The PDK used here is ASAP7 with modified .lib files: the timing, capacitance and power values were changed, while the .lef, .gds and wire RC files are unchanged. All results below are for the modified .lib, and differ from what the original PDK gives.

**src/rtl/instruction_loader.sv**
```systemverilog
// Manual instruction entry: debounced buttons assemble hex nibbles
// into 32-bit words written to instruction memory via valid/ready.

// Synchronizer + debouncer producing one pulse per accepted press
module il_debounce #(
   parameter int DEBOUNCE_CYCLES = 1000000
) (
   input  logic clk,
   input  logic rst,
   input  logic btn,
   output logic pulse
);

   localparam int CW = (DEBOUNCE_CYCLES < 2) ? 1
                     : $clog2(DEBOUNCE_CYCLES + 1);
   localparam logic [CW-1:0] LAST = CW'(DEBOUNCE_CYCLES - 1);

   logic [1:0]    sync;
   logic [CW-1:0] cnt;
   logic          stable;
   logic          stable_q;

   // Two-flop synchronizer for the raw asynchronous button
   always_ff @(posedge clk or posedge rst) begin
      if (rst) begin
         sync <= 2'b00;
      end else begin
         sync <= {sync[0], btn};
      end
   end

   // Stable level moves only after a full run of differing samples
   always_ff @(posedge clk or posedge rst) begin
      if (rst) begin
         cnt    <= '0;
         stable <= 1'b0;
      end else if (sync[1] != stable) begin
         if (cnt == LAST) begin
            stable <= sync[1];
            cnt    <= '0;
         end else begin
            cnt <= cnt + 1'b1;
         end
      end else begin
         cnt <= '0;
      end
   end

   // Registered rising-edge detect of the stable level
   always_ff @(posedge clk or posedge rst) begin
      if (rst) begin
         stable_q <= 1'b0;
         pulse    <= 1'b0;
      end else begin
         stable_q <= stable;
         pulse    <= stable & ~stable_q;
      end
   end

endmodule

// Entry FSM: ENTRY collects nibbles, WRITE holds the memory request,
// FULL blocks entry once the last address has been written
module instruction_loader #(
   parameter int DEBOUNCE_CYCLES = 1000000,
   parameter int ADDR_WIDTH      = 8
) (
   input  logic                  clk,
   input  logic                  rst,
   input  logic [3:0]            hex_in,
   input  logic                  btn_push,
   input  logic                  btn_clear,
   output logic                  mem_valid,
   input  logic                  mem_ready,
   output logic [ADDR_WIDTH-1:0] mem_addr,
   output logic [31:0]           mem_data,
   output logic [31:0]           word_out,
   output logic [2:0]            nibble_cnt,
   output logic                  full
);

   typedef enum logic [1:0] {
      ENTRY = 2'd0,
      WRITE = 2'd1,
      FULL  = 2'd2
   } state_t;

   localparam logic [ADDR_WIDTH-1:0] ADDR_MAX = '1;

   state_t      state;
   logic        push_p;
   logic        clear_p;
   logic [31:0] word_next;

   il_debounce #(
      .DEBOUNCE_CYCLES(DEBOUNCE_CYCLES)
   ) u_db_push (
      .clk   (clk),
      .rst   (rst),
      .btn   (btn_push),
      .pulse (push_p)
   );

   il_debounce #(
      .DEBOUNCE_CYCLES(DEBOUNCE_CYCLES)
   ) u_db_clear (
      .clk   (clk),
      .rst   (rst),
      .btn   (btn_clear),
      .pulse (clear_p)
   );

   assign word_next = {word_out[27:0], hex_in};

   // Entry/write/full sequencing with all outputs registered
   always_ff @(posedge clk or posedge rst) begin
      if (rst) begin
         state      <= ENTRY;
         mem_valid  <= 1'b0;
         mem_addr   <= '0;
         mem_data   <= '0;
         word_out   <= '0;
         nibble_cnt <= '0;
         full       <= 1'b0;
      end else begin
         unique case (state)
            ENTRY: begin
               if (clear_p) begin
                  word_out   <= '0;
                  nibble_cnt <= '0;
               end else if (push_p) begin
                  word_out <= word_next;
                  if (nibble_cnt == 3'd7) begin
                     mem_data   <= word_next;
                     nibble_cnt <= '0;
                     mem_valid  <= 1'b1;
                     state      <= WRITE;
                  end else begin
                     nibble_cnt <= nibble_cnt + 3'd1;
                  end
               end
            end
            WRITE: begin
               if (mem_ready) begin
                  mem_valid <= 1'b0;
                  word_out  <= '0;
                  if (mem_addr == ADDR_MAX) begin
                     full  <= 1'b1;
                     state <= FULL;
                  end else begin
                     mem_addr <= mem_addr + 1'b1;
                     state    <= ENTRY;
                  end
               end
            end
            FULL: begin
               if (clear_p) begin
                  mem_addr   <= '0;
                  word_out   <= '0;
                  nibble_cnt <= '0;
                  full       <= 1'b0;
                  state      <= ENTRY;
               end
            end
            default: begin
               state <= ENTRY;
            end
         endcase
      end
   end

endmodule

```
**config.mk**
```make
export PLATFORM = asap7
export DESIGN_NAME = instruction_loader
export DESIGN_NICKNAME = d
export VERILOG_FILES = /design/src/rtl/instruction_loader.sv
export SDC_FILE = /design/constraint.sdc
export NUM_CORES = 1
export LEC_CHECK = 0
export ABC_AREA = 1
export BUFFER_PORTS_ARGS = -buffer_cell BUFx4_ASAP7_75t_R
export CAP_MARGIN = 20
export CELL_PAD_IN_SITES_DETAIL_PLACEMENT = 0
export CELL_PAD_IN_SITES_GLOBAL_PLACEMENT = 2
export CORE_ASPECT_RATIO = 1.1
export CORE_UTILIZATION = 25
export CORNER = TC
export CTS_CLUSTER_SIZE = 12
export DETAILED_ROUTE_END_ITERATION = 8
export GPL_TIMING_DRIVEN = 1
export PLACE_DENSITY = 0.52
export SLEW_MARGIN = 20
export SYNTH_ARGS = -nofsm -noshare
export SYNTH_HDL_FRONTEND = slang
export SYNTH_SLANG_ARGS = --single-unit
export TC_NLDM_LIB_FILES = /design/modified/asap7sc7p5t_AO_RVT_TT_nldm_211120.lib /design/modified/asap7sc7p5t_INVBUF_RVT_TT_nldm_220122.lib /design/modified/asap7sc7p5t_OA_RVT_TT_nldm_211120.lib /design/modified/asap7sc7p5t_SIMPLE_RVT_TT_nldm_211120.lib /design/modified/asap7sc7p5t_SEQ_RVT_TT_nldm_220123.lib
```
**constraint.sdc**
```tcl
# times in ps, capacitances in fF
create_clock -name clk -period 865 [get_ports clk]
set_clock_uncertainty 20 [all_clocks]
set_input_delay 86.5 -clock clk [delete_from_list [all_inputs] [get_ports clk]]
set_output_delay 86.5 -clock clk [all_outputs]
set_load 1 [all_outputs]
```
**asap7_excerpts/config.mk**
```make
# Some lines of asap7/config.mk
# The design's config.mk overrides what is set with ?=.
export DONT_USE_CELLS          = *x1p*_ASAP7* *xp*_ASAP7*
export DONT_USE_CELLS          += SDF* ICG*
export IO_PLACER_H             ?= M4
export IO_PLACER_V             ?= M5
export PLACE_DENSITY ?= 0.60
export MIN_ROUTING_LAYER       ?= M2
export MIN_CLK_ROUTING_LAYER   ?= M4
export MAX_ROUTING_LAYER       ?= M7
```
**asap7_excerpts/tech.lef**
```lef
# Some lines of asap7/lef/asap7_tech_1x_201209.lef
LAYER M1
  TYPE ROUTING ;
  DIRECTION VERTICAL ;
  PITCH 0.036 ;
  WIDTH 0.018 ;
END M1
LAYER M2
  TYPE ROUTING ;
  DIRECTION HORIZONTAL ;
  WIDTH 0.018 ;
  PITCH 0.045 0.036 ;
END M2
LAYER M3
  TYPE ROUTING ;
  DIRECTION VERTICAL ;
  PITCH 0.036 ;
  WIDTH 0.018 ;
END M3
LAYER M4
  TYPE ROUTING ;
  DIRECTION HORIZONTAL ;
  PITCH 0.048 ;
  WIDTH 0.024 ;
END M4
LAYER M5
  TYPE ROUTING ;
  DIRECTION VERTICAL ;
  PITCH 0.048 ;
  WIDTH 0.024 ;
END M5
LAYER M6
  TYPE ROUTING ;
  DIRECTION HORIZONTAL ;
  PITCH 0.064 ;
  WIDTH 0.032 ;
END M6
LAYER M7
  TYPE ROUTING ;
  DIRECTION VERTICAL ;
  PITCH 0.064 ;
  WIDTH 0.032 ;
  TYPE ROUTING ;
  DIRECTION VERTICAL ;
END M7
# Some lines of asap7/lef/asap7sc7p5t_28_R_1x_220121a.lef
SITE asap7sc7p5t
  CLASS CORE ;
  SIZE 0.054 BY 0.270 ;
END asap7sc7p5t
```
**asap7_excerpts/setRC.tcl**
```tcl
# Some lines of asap7/setRC.tcl
# kohm/um and fF/um, for estimates until the routed wires are extracted.
set_layer_rc -layer M2 -resistance 4.62311E-02 -capacitance 1.84542E-01
set_layer_rc -layer M3 -resistance 3.63251E-02 -capacitance 1.53955E-01
set_layer_rc -layer M4 -resistance 2.03083E-02 -capacitance 1.89434E-01
set_layer_rc -layer M5 -resistance 1.93005E-02 -capacitance 1.71593E-01
set_layer_rc -layer M6 -resistance 1.18619E-02 -capacitance 1.76146E-01
set_layer_rc -layer M7 -resistance 1.25311E-02 -capacitance 1.47030E-01
set_wire_rc -signal -resistance 3.23151E-02 -capacitance 1.73323E-01
set_wire_rc -clock -resistance 5.13971E-02 -capacitance 1.44549E-01
```
**asap7_excerpts/modified/cells.lib**
```liberty
/* modified .lib (not the original values) */
/* An excerpt, not the whole library; the values are the modified ones that the flow read. Cells:
   for some kinds of gate, the type with the most total area after synthesis (run 1). It also covers
   part of the worst setup path after layout (run 1). Some of that path's arcs have their delay
   table, with only the index points near the path's slews and loads. Of an arc's conditions, only
   those that set its delay on the path are kept. The other tables are samples, cut to their first
   index points. Units and nominal conditions, the same in each file, are given once. Everything
   else is left out. */
/* /design/modified/asap7sc7p5t_AO_RVT_TT_nldm_211120.lib (modified) */
library (asap7sc7p5t_AO_RVT_TT_nldm_211120) {
  delay_model : table_lookup;
  capacitive_load_unit (1,ff);
  leakage_power_unit : "1pW";
  time_unit : "1ps";
  voltage_unit : "1V";
  nom_voltage : 0.7;
  lu_table_template (delay_template_7x7_x1) {
    variable_1 : input_net_transition;
    variable_2 : total_output_net_capacitance;
  }
  cell (AO21x1_ASAP7_75t_R) {
    area : 0.08748;
    leakage_power () {
      value : 115.266;
    }
    pin (Y) {
      direction : output;
      function : "(A1 * A2) + (B)";
      timing () {
        related_pin : "A1";
        timing_sense : positive_unate;
        timing_type : combinational;
        cell_rise (delay_template_7x7_x1) {
          index_1 ("5, 10, 20");
          index_2 ("0.72, 1.44");
          values ( \
            "24.0648, 28.788", \
            "25.6638, 30.3848", \
            "28.601, 33.327" \
          );
        }
      }
    }
    pin (A1) {
      direction : input;
      capacitance : 0.717272;
    }
    pin (A2) {
      direction : input;
      capacitance : 0.735326;
    }
    pin (B) {
      direction : input;
      capacitance : 0.736251;
    }
  }
}
/* /design/modified/asap7sc7p5t_INVBUF_RVT_TT_nldm_220122.lib (modified) */
library (asap7sc7p5t_INVBUF_RVT_TT_nldm_211120) {
  lu_table_template (delay_template_7x7_x1) {
    variable_1 : input_net_transition;
    variable_2 : total_output_net_capacitance;
  }
  cell (BUFx12f_ASAP7_75t_R) {
    area : 0.26244;
    leakage_power () {
      value : 589.352;
    }
    pin (Y) {
      direction : output;
      function : "A";
    }
    pin (A) {
      direction : input;
      capacitance : 2.24916;
    }
  }
  cell (BUFx6f_ASAP7_75t_R) {
    area : 0.1458;
    pin (Y) {
      direction : output;
      function : "A";
      timing () {
        related_pin : "A";
        timing_sense : positive_unate;
        timing_type : combinational;
        cell_rise (delay_template_7x7_x1) {
          index_1 ("160, 320");
          index_2 ("23.04, 46.08, 92.16");
          values ( \
            "67.6415, 86.3238, 123.674", \
            "82.7693, 101.35, 138.541" \
          );
        }
      }
    }
    pin (A) {
      direction : input;
      capacitance : 1.15476;
    }
  }
  cell (INVx1_ASAP7_75t_R) {
    area : 0.04374;
    leakage_power () {
      value : 41.9502;
    }
    pin (Y) {
      direction : output;
      function : "!A";
      timing () {
        related_pin : "A";
        timing_sense : negative_unate;
        timing_type : combinational;
        cell_rise (delay_template_7x7_x1) {
          index_1 ("5, 10, 20");
          index_2 ("0.72, 1.44, 2.88");
          values ( \
            "10.9824, 15.6476, 24.765", \
            "13.832, 18.4693, 27.5275", \
            "18.4332, 24.2771, 33.6517" \
          );
        }
      }
    }
    pin (A) {
      direction : input;
      capacitance : 0.533138;
    }
  }
}
/* /design/modified/asap7sc7p5t_OA_RVT_TT_nldm_211120.lib (modified) */
library (asap7sc7p5t_OA_RVT_TT_nldm_211120) {
  lu_table_template (delay_template_7x7_x1) {
    variable_1 : input_net_transition;
    variable_2 : total_output_net_capacitance;
  }
  cell (OAI21x1_ASAP7_75t_R) {
    area : 0.11664;
    leakage_power () {
      value : 68.6416;
    }
    pin (Y) {
      direction : output;
      function : "(!A1 * !A2) + (!B)";
      timing () {
        related_pin : "B";
        timing_sense : negative_unate;
        timing_type : combinational;
        when : "(!A1 * A2)";
        cell_rise (delay_template_7x7_x1) {
          index_1 ("10, 20, 40");
          index_2 ("0.72, 1.44");
          values ( \
            "11.3278, 13.7458", \
            "14.99, 18.292", \
            "19.9402, 24.6445" \
          );
        }
      }
    }
    pin (A1) {
      direction : input;
      capacitance : 0.978912;
    }
    pin (A2) {
      direction : input;
      capacitance : 0.838197;
    }
    pin (B) {
      direction : input;
      capacitance : 1.10061;
    }
  }
}
/* /design/modified/asap7sc7p5t_SIMPLE_RVT_TT_nldm_211120.lib (modified) */
library (asap7sc7p5t_SIMPLE_RVT_TT_nldm_211120) {
  lu_table_template (delay_template_7x7_x1) {
    variable_1 : input_net_transition;
    variable_2 : total_output_net_capacitance;
  }
  power_lut_template (power_template_7x7_x1) {
    variable_1 : input_transition_time;
    variable_2 : total_output_net_capacitance;
  }
  cell (AND3x1_ASAP7_75t_R) {
    area : 0.08748;
    leakage_power () {
      value : 51.3876;
    }
    pin (Y) {
      direction : output;
      function : "(A * B * C)";
      timing () {
        related_pin : "A";
        timing_sense : positive_unate;
        timing_type : combinational;
        cell_rise (delay_template_7x7_x1) {
          index_1 ("20, 40, 80, 160");
          index_2 ("2.88, 5.76, 11.52");
          values ( \
            "73.9337, 98.0397, 144.732", \
            "84.2691, 108.418, 155.034", \
            "97.8357, 122.465, 169.698", \
            "117.261, 141.764, 188.968" \
          );
        }
      }
    }
    pin (A) {
      direction : input;
      capacitance : 0.648731;
    }
    pin (B) {
      direction : input;
      capacitance : 0.608317;
    }
    pin (C) {
      direction : input;
      capacitance : 0.607519;
    }
  }
  cell (NAND2x1_ASAP7_75t_R) {
    area : 0.08748;
    leakage_power () {
      value : 49.2672;
    }
    pin (Y) {
      direction : output;
      function : "(!A) + (!B)";
      timing () {
        related_pin : "B";
        timing_sense : negative_unate;
        timing_type : combinational;
        cell_fall (delay_template_7x7_x1) {
          index_1 ("40, 80, 160, 320");
          index_2 ("0.72, 1.44, 2.88, 5.76");
          values ( \
            "17.549, 22.9829, 31.5073, 44.5464", \
            "21.7343, 29.0875, 40.8277, 58.5495", \
            "26.2075, 36.204, 52.3127, 76.5789", \
            "29.3798, 43.1824, 64.8112, 98.2134" \
          );
        }
      }
      internal_power () {
        related_pin : "B";
        rise_power (power_template_7x7_x1) {
          index_1 ("5, 10");
          index_2 ("0.72, 1.44, 2.88");
          values ( \
            "0.145421, 0.151206, 0.155891", \
            "0.1397, 0.144233, 0.149475" \
          );
        }
      }
    }
    pin (A) {
      direction : input;
      capacitance : 1.03969;
    }
    pin (B) {
      direction : input;
      capacitance : 1.03985;
    }
  }
  cell (NOR2x1_ASAP7_75t_R) {
    area : 0.08748;
    leakage_power () {
      value : 67.2915;
    }
    pin (Y) {
      direction : output;
      function : "(!A * !B)";
      internal_power () {
        related_pin : "B";
        rise_power (power_template_7x7_x1) {
          index_1 ("5, 10");
          index_2 ("0.72, 1.44, 2.88");
          values ( \
            "0.134568, 0.137205, 0.1391", \
            "0.130301, 0.13436, 0.135485" \
          );
        }
      }
    }
    pin (A) {
      direction : input;
      capacitance : 0.851156;
    }
    pin (B) {
      direction : input;
      capacitance : 0.864603;
    }
  }
  cell (NOR2x2_ASAP7_75t_R) {
    area : 0.1458;
    pin (Y) {
      direction : output;
      function : "(!A * !B)";
      timing () {
        related_pin : "B";
        timing_sense : negative_unate;
        timing_type : combinational;
        cell_rise (delay_template_7x7_x1) {
          index_1 ("20, 40, 80");
          index_2 ("2.88, 5.76, 11.52");
          values ( \
            "21.1332, 28.7598, 43.7678", \
            "27.0543, 36.8927, 52.3215", \
            "35.0214, 48.4028, 68.6949" \
          );
        }
      }
    }
    pin (A) {
      direction : input;
      capacitance : 1.64117;
    }
    pin (B) {
      direction : input;
      capacitance : 1.74321;
    }
  }
  cell (OR3x1_ASAP7_75t_R) {
    area : 0.08748;
    leakage_power () {
      value : 90.8836;
    }
    pin (Y) {
      direction : output;
      function : "(A) + (B) + (C)";
      timing () {
        related_pin : "A";
        timing_sense : positive_unate;
        timing_type : combinational;
        cell_rise (delay_template_7x7_x1) {
          index_1 ("5, 10, 20");
          index_2 ("0.72, 1.44, 2.88");
          values ( \
            "23.4163, 28.8024, 39.038", \
            "26.3655, 31.7414, 41.9932", \
            "31.4255, 36.8144, 47.0775" \
          );
        }
      }
    }
    pin (A) {
      direction : input;
      capacitance : 0.591509;
    }
    pin (B) {
      direction : input;
      capacitance : 0.553062;
    }
    pin (C) {
      direction : input;
      capacitance : 0.553348;
    }
  }
  cell (TIEHIx1_ASAP7_75t_R) {
    area : 0.04374;
    leakage_power () {
      value : 0.754076;
    }
    pin (H) {
      direction : output;
      function : "1";
    }
  }
  cell (XOR2x2_ASAP7_75t_R) {
    area : 0.16038;
    leakage_power () {
      value : 148.363;
    }
    pin (Y) {
      direction : output;
      function : "(A * !B) + (!A * B)";
      timing () {
        related_pin : "A";
        timing_sense : positive_unate;
        timing_type : combinational;
        when : "!B";
        cell_rise (delay_template_7x7_x1) {
          index_1 ("5, 10, 20");
          index_2 ("1.44, 2.88");
          values ( \
            "25.533, 29.8633", \
            "26.8701, 31.1975", \
            "29.3494, 33.6566" \
          );
        }
      }
    }
    pin (A) {
      direction : input;
      capacitance : 1.01292;
    }
    pin (B) {
      direction : input;
      capacitance : 1.06923;
    }
  }
}
/* /design/modified/asap7sc7p5t_SEQ_RVT_TT_nldm_220123.lib (modified) */
library (asap7sc7p5t_SEQ_RVT_TT_nldm_220123) {
  lu_table_template (delay_template_7x7) {
    variable_1 : input_net_transition;
    variable_2 : total_output_net_capacitance;
  }
  power_lut_template (passive_power_template_7x1) {
    variable_1 : input_transition_time;
  }
  cell (DFFASRHQNx1_ASAP7_75t_R) {
    area : 0.37908;
    leakage_power () {
      value : 242.386;
    }
    pin (QN) {
      direction : output;
      function : "IQN";
      timing () {
        related_pin : "CLK";
        timing_sense : non_unate;
        timing_type : rising_edge;
        cell_rise (delay_template_7x7) {
          index_1 ("5, 10, 20");
          index_2 ("1.44, 2.88, 5.76");
          values ( \
            "114.075, 131.303, 159.8", \
            "117.555, 134.795, 163.294", \
            "124.368, 141.59, 170.078" \
          );
        }
      }
    }
    pin (CLK) {
      direction : input;
      capacitance : 0.398093;
      internal_power () {
        when : "(!D * !RESETN * !SETN * !QN)";
        rise_power (passive_power_template_7x1) {
          index_1 ("5, 10, 20");
          values ( \
            "0.18691, 0.184876, 0.18146" \
          );
        }
      }
    }
    pin (D) {
      direction : input;
      capacitance : 0.483044;
    }
    pin (RESETN) {
      direction : input;
      capacitance : 0.636219;
    }
    pin (SETN) {
      direction : input;
      capacitance : 0.928327;
    }
    ff (IQN,IQNN) {
      clear : "!SETN";
      clocked_on : "CLK";
      next_state : "!D";
      preset : "!RESETN";
    }
  }
}
```
The following results are with the modified .lib, not the original.
* Yosys cells after proc, flatten, opt, wreduce, memory -nomap -nowiden
Index checks and enable logic that the tools add are counted.
Word-level totals: bits of input ports 9, register bits 129, logic and storage cells 90, output and inout bits 77
Cells by class: bitwise gates (word level) 5, mux-type cells 34, add/subtract/negate cells 4, equal/unequal tests 16, reduce and logical (&&, ||, !) cells 14
Operators by type and width (number):
- $mux W32 | 4
- $pmux W32 S3 | 1
- $mux W20 | 4
- $add A20 B1 Y20 const B | 2
- $eq A20 B20 Y1 const B | 2
- $mux W8 | 3
- $pmux W8 S2 | 1
- $reduce_and A4 Y1 | 4
- $mux W2 | 6
- $mux W3 | 4
- $ne A2 B2 Y1 const B | 5
- $reduce_and A5 Y1 | 2
- $add A8 B1 Y8 const B | 1
- $eq A8 B8 Y1 const B | 1
- $mux W1 | 7
- $pmux W2 S3 | 1
- $pmux W3 S2 | 1
- $reduce_bool A2 Y1 | 3
- $ne A2 B1 Y1 const B | 2
- $pmux W1 S2 | 2
- $reduce_and A2 Y1 | 2
- $add A3 B1 Y3 const B | 1
- $eq A3 B3 Y1 const B | 1
- $ne A3 B1 Y1 const B | 1
- other kinds (8) | 12

* Depth between registers and ports, before layout
Gate-level depths: netlist (run 1).
depth in word-level cells 5, mapped depth 8

* Cells and area by module
Synthesis (run 1) repeated with hierarchy kept, for this count alone.
Unflattened totals: cells, all modules 787, area total of the unflattened synthesis 109.744 µm²
By module, submodules not included:
- instruction_loader | cells each 481, sequential area each 29.947 µm², area each 66.324 µm², instances 1
- il_debounce | cells each 153, sequential area each 9.477 µm², area each 21.710 µm², instances 2

* Least setup slack after synthesis (run 1)
OpenSTA, ideal clock, no wires.
kind register to register, start point register state[1], end point register mem_addr[1], path slack 364.4 ps, stages on the path, launching flop included 9, arrival time 422.7 ps, data required time 787.1 ps, clock period less this slack 500.6 ps, path buffers 0, setup time 57.9 ps, path through DFFASRHQNx1 > INVx4 > NAND2x2 > NOR2x1 > NOR2x2 > INVx2 > OAI21x1 > NOR2x1 > NOR2x1
Between the ends: longest elaborated chain between the ends 3, elaborated cells on any way between the ends 8, those cells by class 5 x eq/ne; 1 x mux; 2 x reduce/logical
Ends and longest elaborated chain:
- start, declared | RTL line 90 | state_t state;
- start signal, assigned | RTL line 118 | state <= ENTRY;
- start signal, assigned | RTL line 137 | state <= WRITE;
- start signal, assigned | RTL line 149 | state <= FULL;
- $eq A2 B2 Y1 or $eq A2 B1 Y1 (tied branches) | RTL line 126 | unique case (state)
- $ne A2 B1 Y1 (no source line), or another cell as far along
- $reduce_and A4 Y1 (no source line)
- end signal, assigned | RTL line 151 | mem_addr <= mem_addr + 1'b1;
- end, declared | RTL line 75 | output logic [ADDR_WIDTH-1:0] mem_addr,
Parallel ways exist; a longest one is shown, timed or not. A chain may end at the register's enable or synchronous reset.

* Worst setup path in the final report (run 1)
start point register state[0], end point register mem_data[3]
Between the ends: longest elaborated chain between the ends 2
Ends and longest elaborated chain:
- $logic_not A2 Y1 | RTL line 126
- $reduce_and A4 Y1 (no source line)
- end signal, assigned | RTL line 134 | mem_data <= word_next;
- end, declared | RTL line 76 | output logic [31:0] mem_data,
Every way passes these cells.

* Cells and area after synthesis (run 1), for the excerpt's cell types
Cells by type:
- DFFASRHQNx1 | number 129, area of all instances 48.901 µm²
- NAND2x1 | number 135, area of all instances 11.810 µm²
- NOR2x1 | number 110, area of all instances 9.623 µm²
- OAI21x1 | number 73, area of all instances 8.515 µm²
- INVx1 | number 96, area of all instances 4.199 µm²
- XOR2x2 | number 10, area of all instances 1.604 µm²
- NOR2x2 | number 9, area of all instances 1.312 µm²
- AO21x1 | number 12, area of all instances 1.050 µm²
- BUFx12f | number 3, area of all instances 0.787 µm²
- AND3x1 | number 8, area of all instances 0.700 µm²
- OR3x1 | number 6, area of all instances 0.525 µm²
- TIEHIx1 | number 1, area of all instances 0.044 µm²
- other types (16) | number 120, area of all instances 12.918 µm²
- total | number 712, area of all instances 101.987 µm²

* Cell delays on the worst setup path of the routed design (run 1)
With extracted wires. A load is pins plus wire; the timer also models wire resistance, so a delay can differ from the table's value at that load.
Launch: kind register to register, clock arrival at the launching flip-flop 103.2 ps
Arcs:
- DFFASRHQNx1 | timing arc CLK->QN, transitions rise->rise, input wire delay 0.0 ps, input transition 17.4 ps, output load 5.24 fF, arc delay 162.9 ps
- NAND2x1 | timing arc B->Y, transitions rise->fall, input wire delay 0.3 ps, input transition 122.6 ps, output load 3.27 fF, arc delay 49.7 ps
- NOR2x2 | timing arc B->Y, transitions fall->rise, input wire delay 0.2 ps, input transition 63.9 ps, output load 3.72 fF, arc delay 35.2 ps
- AND3x1 | timing arc A->Y, transitions rise->rise, input wire delay 0.2 ps, input transition 44.4 ps, output load 11.47 fF, arc delay 155.3 ps
- BUFx6f | timing arc A->Y, transitions rise->rise, input wire delay 2.2 ps, input transition 224.0 ps, output load 28.57 fF, arc delay 73.3 ps
- NAND2x1 | timing arc B->Y, transitions rise->fall, input wire delay 10.8 ps, input transition 72.7 ps, output load 1.19 fF, arc delay 25.5 ps
- OAI21x1 | timing arc B->Y, transitions fall->rise, input wire delay 0.1 ps, input transition 31.3 ps, output load 0.57 fF, arc delay 16.9 ps
At the end point: arrival time 636.0 ps, data required time 903.1 ps, path slack 267.1 ps

The following results are with the modified .lib, not the original.
==> summary.md, run 1 <==
| Metric | Value |
|---|---|
| CP startpoint kind | flip-flop |
| RSZ-0062 raised after global routing | no |
| Per-cell routed wire length | 1.78 um |
| Setup TNS | 0 ps |
| Avg Cell Area, Syn | 0.143 sq um |
| Worst path bufs/invs | 1 |
| Final setup vio count | 0 |
| Vias | 6112 |
| Maximum vdd drop | 0.894 mV |
| Die footprint | 493 sq um |
| Status | finished clean |
| WL final | 1.98 mm |
| N_diodes | 0 |
| Reg2reg end | mem_data[3] |
| Clock slew at reported path FFs | 17 ps |
| Power per cell area | 1890 nW/um^2 |
| Most common cell after layout, fill and taps aside | NAND2x1 |
| Commonest register cell after synthesis | DFFASRHQNx1 |
| Site row count | 78 |
| Global-route M3 utilization | 10.1% |
| Post-CTS resize count | 0 |
| Reg2reg path depth | 6 |
| Synth area leader | DFFASRHQNx1 |
| Final hold viol count | 0 |
| FILL cells | 2012 |
| Area of the multi-input gates | 44.6 sq um |
| GRT Total Usage | 5.25% |
| Max FO, Critical Path | 26 |
| Overflow after GRT | 0 |
| Relative slew slack | 30.0% |
| Reg2reg setup slack | 267 ps |
| LEAKAGE | 67.7 nW |
| Clock Tree Buf Depth | 2 |
| First drt pass iteration count | 3 |
| Worst EP arrival | 636 ps |
| Commonest cells after routing, fill and taps aside | NAND2x1 (135), DFFASRHQNx1 (129), TIEHIx1 (129) |
| Fin area | 126 sq um |
| WL M3 | 946 um |
| Top cell type's share of synthesized area | 47.9% |
| I/O Buffers | 85 |
| DP Area | 119 sq um |
| Final min period | 598 ps |
| Largest net degree at the start of global routing | 94 |
| Critical Path Most Common Cell | NAND2x1 |
| Async SR Flop Fraction | 100% |
| # clock sinks | 129 |
| Die span in y | 23.2 um |
| Crit path kind | flip-flop to flip-flop |
| Share of cells above drive strength 1 | 24.2% |
| Hold_buf cts | 12 |
| CTS H-Tree Depth | 4 |
| Flops & latches, synth | 129 |
| Antenna Nets Post-Route | 0 |
| Period utilization | 69.1% |
| Delay-heaviest family, CP | simple AND/OR/NAND/NOR gates |
| Worst-path cell chain | NAND2x1 -> NOR2x2 -> AND3x1 -> BUFx6f -> NAND2x1 -> OAI21x1 |
| Fin nets | 954 |
| Vias in the first global route | 5926 |
| Seq/Total Area, Yosys | 47.9% |
| Chip width | 21.3 um |
| M4 Usage GRT | 1.55% |
| Synth unique cells | 28 |
| First-pass GRT wire length | 3.22 mm |
| Sequential cell area | 48.9 sq um |
| M2 WL | 874 um |
| CP Data Required Time | 903 ps |
| Routed vias/inst | 5.49 |
| Most Crowded Layer GR | M2 |
| Worst-Margin Slew | 224 ps |
| Hpwl dp | 1.38 mm |
| Yosys warnings | 1 |
| Hold Crit Class | primary input to flip-flop |
| Area grow syn2layout | 23.3% |
| Reg2reg start | state[0] |
| Top cells by area, synth | DFFASRHQNx1 (48%), NAND2x1 (12%), NOR2x1 (9.4%) |
| Cts bufs inserted | 17 |
| M2 usage | 12.1% |
| DRC viols | 0 |
| Hold EP | mem_data[1] |
| CTS tree | done |
| Io pins | 86 |
| Max Cap Viol | 0 |
| Area of the core | 405 sq um |
| Insertion delay to the later sink of the worst-skew pair | 106 ps |
| Final Slew Violations | 0 |
| FMAX | 1670 MHz |
| Slowest cell on crit path | DFFASRHQNx1 |
| Post-synthesis cell count | 712 |
| Root Buffer | BUFx4 |
| Initial drt markers | 83 |
| Synth Cell Area | 102 sq um |
| Routed M4 length | 90 um |
| Gpl congestion | 0.520 |
| Max incr delay on CP | 163 ps |
| Worst setup EP type | flip-flop |
| Number of post-CTS setup repair buffers | 0 |
| Hold path depth | 4 |
| Starting Density | 25.2% |
| Worst Hold Launch | hex_in[1] |
-- tightest hold or removal path: stages --
cell	delay (ps)
BUFx2	18
BUFx4	31
NAND2x1	18
OAI21x1	13
-- cell usage after synthesis (all sizes together), types with 6 or more instances --
library cell / n
DFFASRHQN: 129
BUF: 17
NAND3: 7
XOR2: 10
OA21: 12
NOR2: 119
NOR3: 11
OAI21: 73
AND3: 9
XNOR2: 7
OR3: 6
NAND2: 150
INV: 132
AOI21: 9
AND2: 6
AO21: 12
-- logic make-up (layout without fill, tap and decap cells) --
kind of cell / count (synthesis) / in the layout / share of synthesized area [%]
AOI/OAI and AO/OA: 107 / 107 / 11.8
and+or+nand+nor: 309 / 309 / 29.3
other: 1 / 129 / 0.0429
buffers and inverters: 149 / 266 / 8.31
DFF: 129 / 129 / 47.9
xor gates and xnor gates: 17 / 17 / 2.67
-- layout make-up --
class	count	share of cell area, %
Sequential cell	129	38.9
Clock buffer	30	4.22
Tie cell	129	4.49
Clock inverter	1	0.0580
Inverter	132	5.10
Tap cell	156	3.62
Multi-Input combinational cell	433	35.4
Timing Repair Buffer	103	8.19
-- power by group --
part | total (mW) | leakage (nW) | internal (mW) | switching, mW
clock | 0.129 | 5.60 | 0.0631 | 0.0654
sequential | 0.0786 | 16.1 | 0.0760 | 0.00256
combinational | 0.0304 | 46.0 | 0.00709 | 0.0232
-- through the flow --
stage | total power, mW | setup WS (ps) | utilization (%) | hold slack, ps | cells
3_5_place_dp | 0.111 | 272 | 29.5 | 74.7 | 1069
2_1_floorplan | 0.105 | 312 | - | 45.5 | 840
5_1_grt | 0.253 | 238 | 31.1 | 4.85 | 1113
4_1_cts | 0.244 | 262 | 31.0 | 7.75 | 1112
3_3_place_gp | 0.111 | 275 | 29.5 | 74.7 | 1069
6_report | 0.237 | 267 | 31.1 | 13.7 | 1113
-- worst max-delay path by stage --
stage               depth (start not counted)          end      from  slack (ps)
floorplan                                   1         full       rst         312
global placement                            6  mem_data[6]  state[0]         275
detailed placement                          6  mem_data[3]  state[0]         272
CTS                                         6  mem_data[3]  state[0]         262
global route                                6  mem_data[2]  state[0]         238
finish                                      6  mem_data[3]  state[0]         267
-- routing by layer --
layer  up-vias  part of all wire (%)
M1        2474                     -
M2        3415                    44
M3         155                    48
M4          68                   4.5
M5           0                   3.5
M6           0                     0
M7           -                     0
-- registers in the layout, indices dropped and copies added, names as in the netlist, 2 cells and up --
name	cells
nibble_cnt	3
mem_addr	8
u_db_push.sync	2
mem_data	32
state	2
u_db_clear.cnt	20
u_db_push.cnt	20
word_out	32
u_db_clear.sync	2
Note: power is estimated with default switching activity, not from simulation.
==> run 2, diff against run 1 <==
clock period = 556 ps   (was 865 ps; I/O delays follow)
The following results are with the modified .lib, not the original.
==> run 2 against run 1 <==
Compared with the run above:
- final area grew 1.3%
- core utilization up 0.41 points
- combinational power is 62% higher
- register-to-register slack lost 240 ps
- global-route usage down 0.057 points
- largest power group unchanged
- setup slack worse by 240 ps
- highest routed layer unchanged
==> summary.md, run 2 (same netlist as run 1, synthesis figures left out) <==
| Metric | Value |
|---|---|
| Status | finished clean |
| Seq pwr share | 33.3% (+0.2 points) |
| M2 WL | 842 um (-3.7%) |
| Commonest cells after routing, fill and taps aside | NAND2x1 (135), DFFASRHQNx1 (129), TIEHIx1 (129) |
| Routed vias/inst | 5.53 (+0.70%) |
| Clock Tree Buf Depth | 2 (unchanged) |
| Slowest cell on crit path | DFFASRHQNx1 |
| LEAKAGE | 69.6 nW (+2.8%) |
| Reg2reg end | mem_data[3] |
| DRC viols | 0 (unchanged) |
| Insertion delay to the later sink of the worst-skew pair | 104 ps (-2 ps) |
| Number of post-CTS setup repair buffers | 0 (unchanged) |
| Pre-CTS WS | 23.8 ps (-249 ps) |
| GRT Total Usage | 5.19% (-0.057 points) |
| Die span in y | 23.2 um (unchanged) |
| Switching Share | 38.4% (about the same) |
| Root Buffer | BUFx4 |
| Final Slew Violations | 0 (unchanged) |
| Max incr delay on CP | 162 ps (about the same) |
| Site row count | 78 (unchanged) |
| First-pass GRT wire length | 3.18 mm (-1.2%) |
| Fin nets | 973 (+2.0%) |
| Die footprint | 493 sq um (unchanged) |
| Power per cell area | 2870 nW/um^2 (+52%) |
| WL final | 1.98 mm (+0.10%) |
| Internal power | 0.225 mW (+54%) |
| FMAX | 1890 MHz (+13%) |
| Io pins | 86 (unchanged) |
| Gpl congestion | 0.518 (-0.46%) |
| Worst hold slack | 9.15 ps (-4.54 ps) |
| CP Data Required Time | 589 ps (-314 ps) |
| CP startpoint kind | flip-flop |
| Hold path depth | 5 (+1) |
| Antenna Nets Post-Route | 0 (unchanged) |
| Overflow after GRT | 0 (unchanged) |
| Relative slew slack | 38.5% (+8.5 points) |
| Share of cells above drive strength 1 | 25.6% (+1.3 points) |
| Reg2reg path depth | 6 (unchanged) |
| Chip width | 21.3 um (unchanged) |
| Worst Setup SP | state[0] |
| Area of the core | 405 sq um (unchanged) |
| Clock slew at reported path FFs | 17 ps (about the same) |
| Worst-path cell chain | NAND2x1 -> NOR2x2 -> AND3x1 -> BUFx24 -> NAND2x1 -> OAI21x1 |
| N_diodes | 0 (unchanged) |
| I/O Buffers | 85 (unchanged) |
| Max FO, Critical Path | 66 (+150%) |
| Fin area | 127 sq um (+1.3%) |
| CTS tree | done |
| Inst Count DP | 1080 (+1.0%) |
| Hold Crit Class | primary input to flip-flop |
| DP Area | 121 sq um (+1.1%) |
| NetSw | 0.141 mW (+54%) |
| Per-cell routed wire length | 1.76 um (-1.4%) |
| Delay-heaviest family, CP | simple AND/OR/NAND/NOR gates |
| Most common cell after layout, fill and taps aside | NAND2x1 |
| Hpwl dp | 1.40 mm (+1.4%) |
| Routed M4 length | 69 um (-23%) |
| Final Non-Filler Cells | 1130 (+1.5%) |
| Worst Hold Launch | hex_in[1] |
| Largest regs | mem_data: 32 flops, word_out: 32 flops |
| WL M3 | 1.00 mm (+6.0%) |
| Final setup vio count | 0 (unchanged) |
| Final hold viol count | 0 (unchanged) |
| First drt pass iteration count | 3 (unchanged) |
| Area grow syn2layout | 24.9% |
| Crit path kind | flip-flop to flip-flop |
| Period utilization | 95.2% (+26 points) |
| Maximum vdd drop | 1.38 mV (+55%) |
| Reg2reg start | state[0] |
| Setup TNS | 0 ps (unchanged) |
| Cts bufs inserted | 17 (unchanged) |
| Gate power share | 13.4% (+0.6 points) |
| Clock power frac | 53.3% (-0.8 points) |
| Initial drt markers | 87 (+4.8%) |
| Vias in the first global route | 5985 (+1.0%) |
| Worst-Margin Slew | 197 ps (-27.2 ps) |
| CTS H-Tree Depth | 4 (unchanged) |
| Worst path depth | 6 (unchanged) |
| Final Util | 31.5% (+0.41 points) |
| RSZ-0062 raised after global routing | no |
| Starting Density | 25.2% (unchanged) |
| Max Cap Viol | 0 (unchanged) |
| Critical Path End | mem_data[3] |
| Final min period | 529 ps (-68.6 ps) |
| Reg2reg setup slack | 27 ps (-240 ps) |
| Pwr Total | 0.366 mW (+54%) |
| # clock sinks | 129 (unchanged) |
| Final WS setup | 26.8 ps (-240 ps) |
| Worst path bufs/invs | 1 (unchanged) |
| Largest net degree at the start of global routing | 98 (+4.3%) |
| Worst setup EP type | flip-flop |
| Vias | 6249 (+2.2%) |
| Worst EP arrival | 562 ps (-74 ps) |
| Top routing layer used | M5 |
| Critical Path Most Common Cell | NAND2x1 |
run 2: worst min path at each step:
| stage | endpoint |
|---|---|
| floorplan | u_db_clear.sync[0] |
| global route | mem_data[1] |
| finish | mem_data[1] |
| global placement | u_db_push.sync[0] |
| detailed placement | u_db_push.sync[0] |
| CTS | mem_data[0] |
run 2: cell type report:
class / count / area (sq um)
inverter: 132 / 6.42
tie: 129 / 5.64
sequential: 129 / 48.9
tap: 156 / 4.55
timing repair buffer: 122 / 12.1
multi-input combinational: 433 / 44.6
fill: 2038 / 277
clock inverter: 2 / 0.146
clock buffer: 27 / 5.06
run 2: worst register-to-register path, stage delays in order, from the launching register on:
cell and delay (ps):
DFFASRHQNx1 162, NAND2x1 51, NOR2x2 37, AND3x1 82, BUFx24 53, NAND2x1 55, OAI21x1 19
run 2: metal layers:
| layer | GRT usage, % | vias up |
|---|---|---|
| M7 | 0 | - |
| M3 | 10.5 | 144 |
| M4 | 1.50 | 64 |
| M1 | - | 2510 |
| M5 | 2.06 | 0 |
| M6 | 0 | 0 |
| M2 | 11.3 | 3531 |
run 2: power groups by stage:
stage	Combinational [mW]	Sequential, mW	Clock [mW]
final	0.0491	0.122	0.195
after global routing	0.0537	0.122	0.214
after CTS	0.0504	0.122	0.204
after detailed placement	0.0489	0.125	0
after global placement	0.0491	0.125	0
after floorplan	0.0375	0.125	0
run 2: repair_timing:
action / in CTS / in global routing
hold endpoints to repair: 140 / 1
resized for setup: 0 / 0
hold buffers: 20 / 1
==> run 3, diff against run 2 <==
CORE_UTILIZATION = 35   (was 25)
PLACE_DENSITY = 0.69   (was 0.52)
The following results are with the modified .lib, not the original.
==> run 3 against run 2 <==
Compared with the run above:
- count of clock-buffer cells in the layout unchanged
- critical path depth unchanged
- core utilization rose by 13 points
- cell count decreased by 1.8%
- die area down 26%
- wire length fell by 7.7%
- non-clock buffer count rose by 1
- hold slack improved by 0.56 ps
==> summary.md, run 3 (same netlist as run 1, synthesis figures left out) <==
| Metric | Value |
|---|---|
| Final Util | 44.1% (+13 points) |
| Area of the multi-input gates | 44.6 sq um (unchanged) |
| LEAKAGE | 70.2 nW (+0.93%) |
| Clock slew at reported path FFs | 17 ps (about the same) |
| CP Data Required Time | 613 ps (+24 ps) |
| Most common cell after layout, fill and taps aside | NAND2x1 |
| Critical Path Most Common Cell | NAND2x1 |
| Max incr delay on CP | 139 ps (-23 ps) |
| Power per cell area | 2910 nW/um^2 (+1.2%) |
| I/O Buffers | 85 (unchanged) |
| Hold Crit Class | primary input to flip-flop |
| Maximum vdd drop | 1.28 mV (-7.2%) |
| Sequential cell area | 48.9 sq um (unchanged) |
| CTS tree | done |
| Max FO, Critical Path | 66 (unchanged) |
| Vias | 6366 (+1.9%) |
| Clock Tree Buf Depth | 2 (unchanged) |
| CP startpoint kind | flip-flop |
| Gpl congestion | 0.540 (+4.3%) |
| M4 Usage GRT | 1.87% (+0.37 points) |
| Die span in y | 19.9 um (-14%) |
| Final setup vio count | 0 (unchanged) |
| Max Cap Viol | 0 (unchanged) |
| Worst setup EP type | flip-flop |
| Area grow syn2layout | 24.8% |
| Antenna Nets Post-Route | 0 (unchanged) |
| Area of the core | 289 sq um (-29%) |
| Seq pwr share | 33.0% (-0.3 points) |
| Final hold viol count | 0 (unchanged) |
| Setup TNS | 0 ps (unchanged) |
| Chip width | 18.3 um (-14%) |
| Insertion delay to the later sink of the worst-skew pair | 103 ps (about the same) |
| Starting Density | 35.3% (+10 points) |
| # clock sinks | 129 (unchanged) |
| Worst Setup SP | state[1] |
| M2 usage | 14.6% (+3.3 points) |
| WL final | 1.83 mm (-7.7%) |
| Commonest cells after routing, fill and taps aside | NAND2x1 (135), DFFASRHQNx1 (129), TIEHIx1 (129) |
| Fin nets | 974 (+0.10%) |
| Inst Count DP | 1053 (-2.5%) |
| Gate power share | 13.3% (about the same) |
| Die footprint | 364 sq um (-26%) |
| FMAX | 1860 MHz (-1.7%) |
| RSZ-0062 raised after global routing | no |
| Final min period | 538 ps (+9.23 ps) |
| Initial drt markers | 105 (+21%) |
| Clock power frac | 53.8% (+0.5 points) |
| Internal power | 0.228 mW (+1.0%) |
| Site row count | 66 (-15%) |
| N_diodes | 0 (unchanged) |
| Vias in the first global route | 6115 (+2.2%) |
| Worst-Margin Slew | 209 ps (+11.8 ps) |
| Final Slew Violations | 0 (unchanged) |
| Overflow after GRT | 0 (unchanged) |
| GRT Total Usage | 6.42% (+1.2 points) |
| Pwr Total | 0.370 mW (+1.1%) |
| Worst Hold Launch | hex_in[0] |
| Io pins | 86 (unchanged) |
| Largest regs | mem_data: 32 flops, word_out: 32 flops |
| Post-CTS resize count | 0 (unchanged) |
| Slowest cell on crit path | DFFASRHQNx1 |
| Routed vias/inst | 5.74 (+3.7%) |
| Worst EP arrival | 595 ps (+33 ps) |
| First drt pass iteration count | 3 (unchanged) |
| Share of cells above drive strength 1 | 25.9% (+0.30 points) |
| Largest net degree at the start of global routing | 67 (-32%) |
| Root Buffer | BUFx4 |
| Final Non-Filler Cells | 1110 (-1.8%) |
| Global-route M3 utilization | 12.9% (+2.4 points) |
| Reg2reg start | state[1] |
| Worst hold slack | 9.71 ps (+0.560 ps) |
| Status | finished clean |
| Switching Share | 38.5% (+0.055 points) |
| Hpwl dp | 1.32 mm (-5.9%) |
| First-pass GRT wire length | 3.02 mm (-5.0%) |
| Period utilization | 96.8% (+1.7 points) |
| Per-cell routed wire length | 1.65 um (-6.0%) |
| NetSw | 0.142 mW (+1.2%) |
| CTS H-Tree Depth | 4 (unchanged) |
| Cts bufs inserted | 17 (unchanged) |
| DRC viols | 0 (unchanged) |
| Most Crowded Layer GR | M2 |
| Worst-path cell chain | NAND2x1 -> NOR2x2 -> AND3x1 -> BUFx24 -> NAND2x1 -> OAI21x1 |
| Crit path kind | flip-flop to flip-flop |
| FILL cells | 1523 (-25%) |
| Relative slew slack | 34.8% (-3.7 points) |
==> run 3: changes by cell type in the layout (fill, tap and decap cells not counted), sizes merged <==
| cell | previous run | this run |
|---|---|---|
| BUF | 149 | 150 |
| INV | 134 | 137 |
==> run 3: metrics by stage <==
stage,instance area [sq um],worst slack (ps)
after floorplan,108,33.6
final,127,17.5
after CTS,127,18.6
after detailed placement,120,21.1
after global placement,120,33.0
after global routing,127,15.8
==> run 3: worst paths after layout <==
kind	endpoint	slack, ps	depth (start not counted)
max	mem_data[2]	18	6
min	mem_data[0]	10	5
max reg2reg	mem_data[2]	18	6
min reg2reg	u_db_clear.sync[1]	73	1
max in group asynchronous	mem_data[29]	393	6
min in group asynchronous	word_out[10]	16	6
==> run 3: repair_timing <==
item                                    in CTS  in global routing
setup buffers                                0                  4
endpoints found under the setup margin       0                 19
hold buffers                                21                  0
endpoints found under the hold margin       54                  0
==> run 3: area by class of cell <==
| class | instances | area share, % |
|---|---|---|
| Tie cell | 129 | 4.43 |
| Sequential cell | 129 | 38.4 |
| Inverter | 132 | 5.04 |
| Tap cell | 132 | 3.02 |
| Clock inverter | 5 | 0.332 |
| Clock buffer | 27 | 3.98 |
| Multi-Input combinational cell | 433 | 35.0 |
| Timing Repair Buffer | 123 | 9.74 |
==> run 3: power groups by stage <==
| stage | logic, mW | clock network (mW) | registers, mW |
|---|---|---|---|
| 2_1_floorplan | 0.0375 | 0 | 0.125 |
| 3_3_place_gp | 0.0475 | 0 | 0.125 |
| 3_5_place_dp | 0.0478 | 0 | 0.125 |
| 4_1_cts | 0.0495 | 0.206 | 0.122 |
| 5_1_grt | 0.0531 | 0.215 | 0.122 |
| 6_report | 0.0491 | 0.199 | 0.122 |
==> run 3: per-layer routing <==
metal	wire length (um)	vias up	share of wire, %
M3	926	195	51
M5	55	0	3.0
M1	-	2515	-
M4	79	66	4.3
M7	0	-	0
M2	770	3590	42
M6	0	0	0
==> run 3: critical path, delay by kind of cell (launching register included) <==
family	cells	cell delay [ps]
and+or+nand+nor	4	215
AOI/OAI and AO/OA	1	29
DFF	1	139
buffers and inverters	1	49
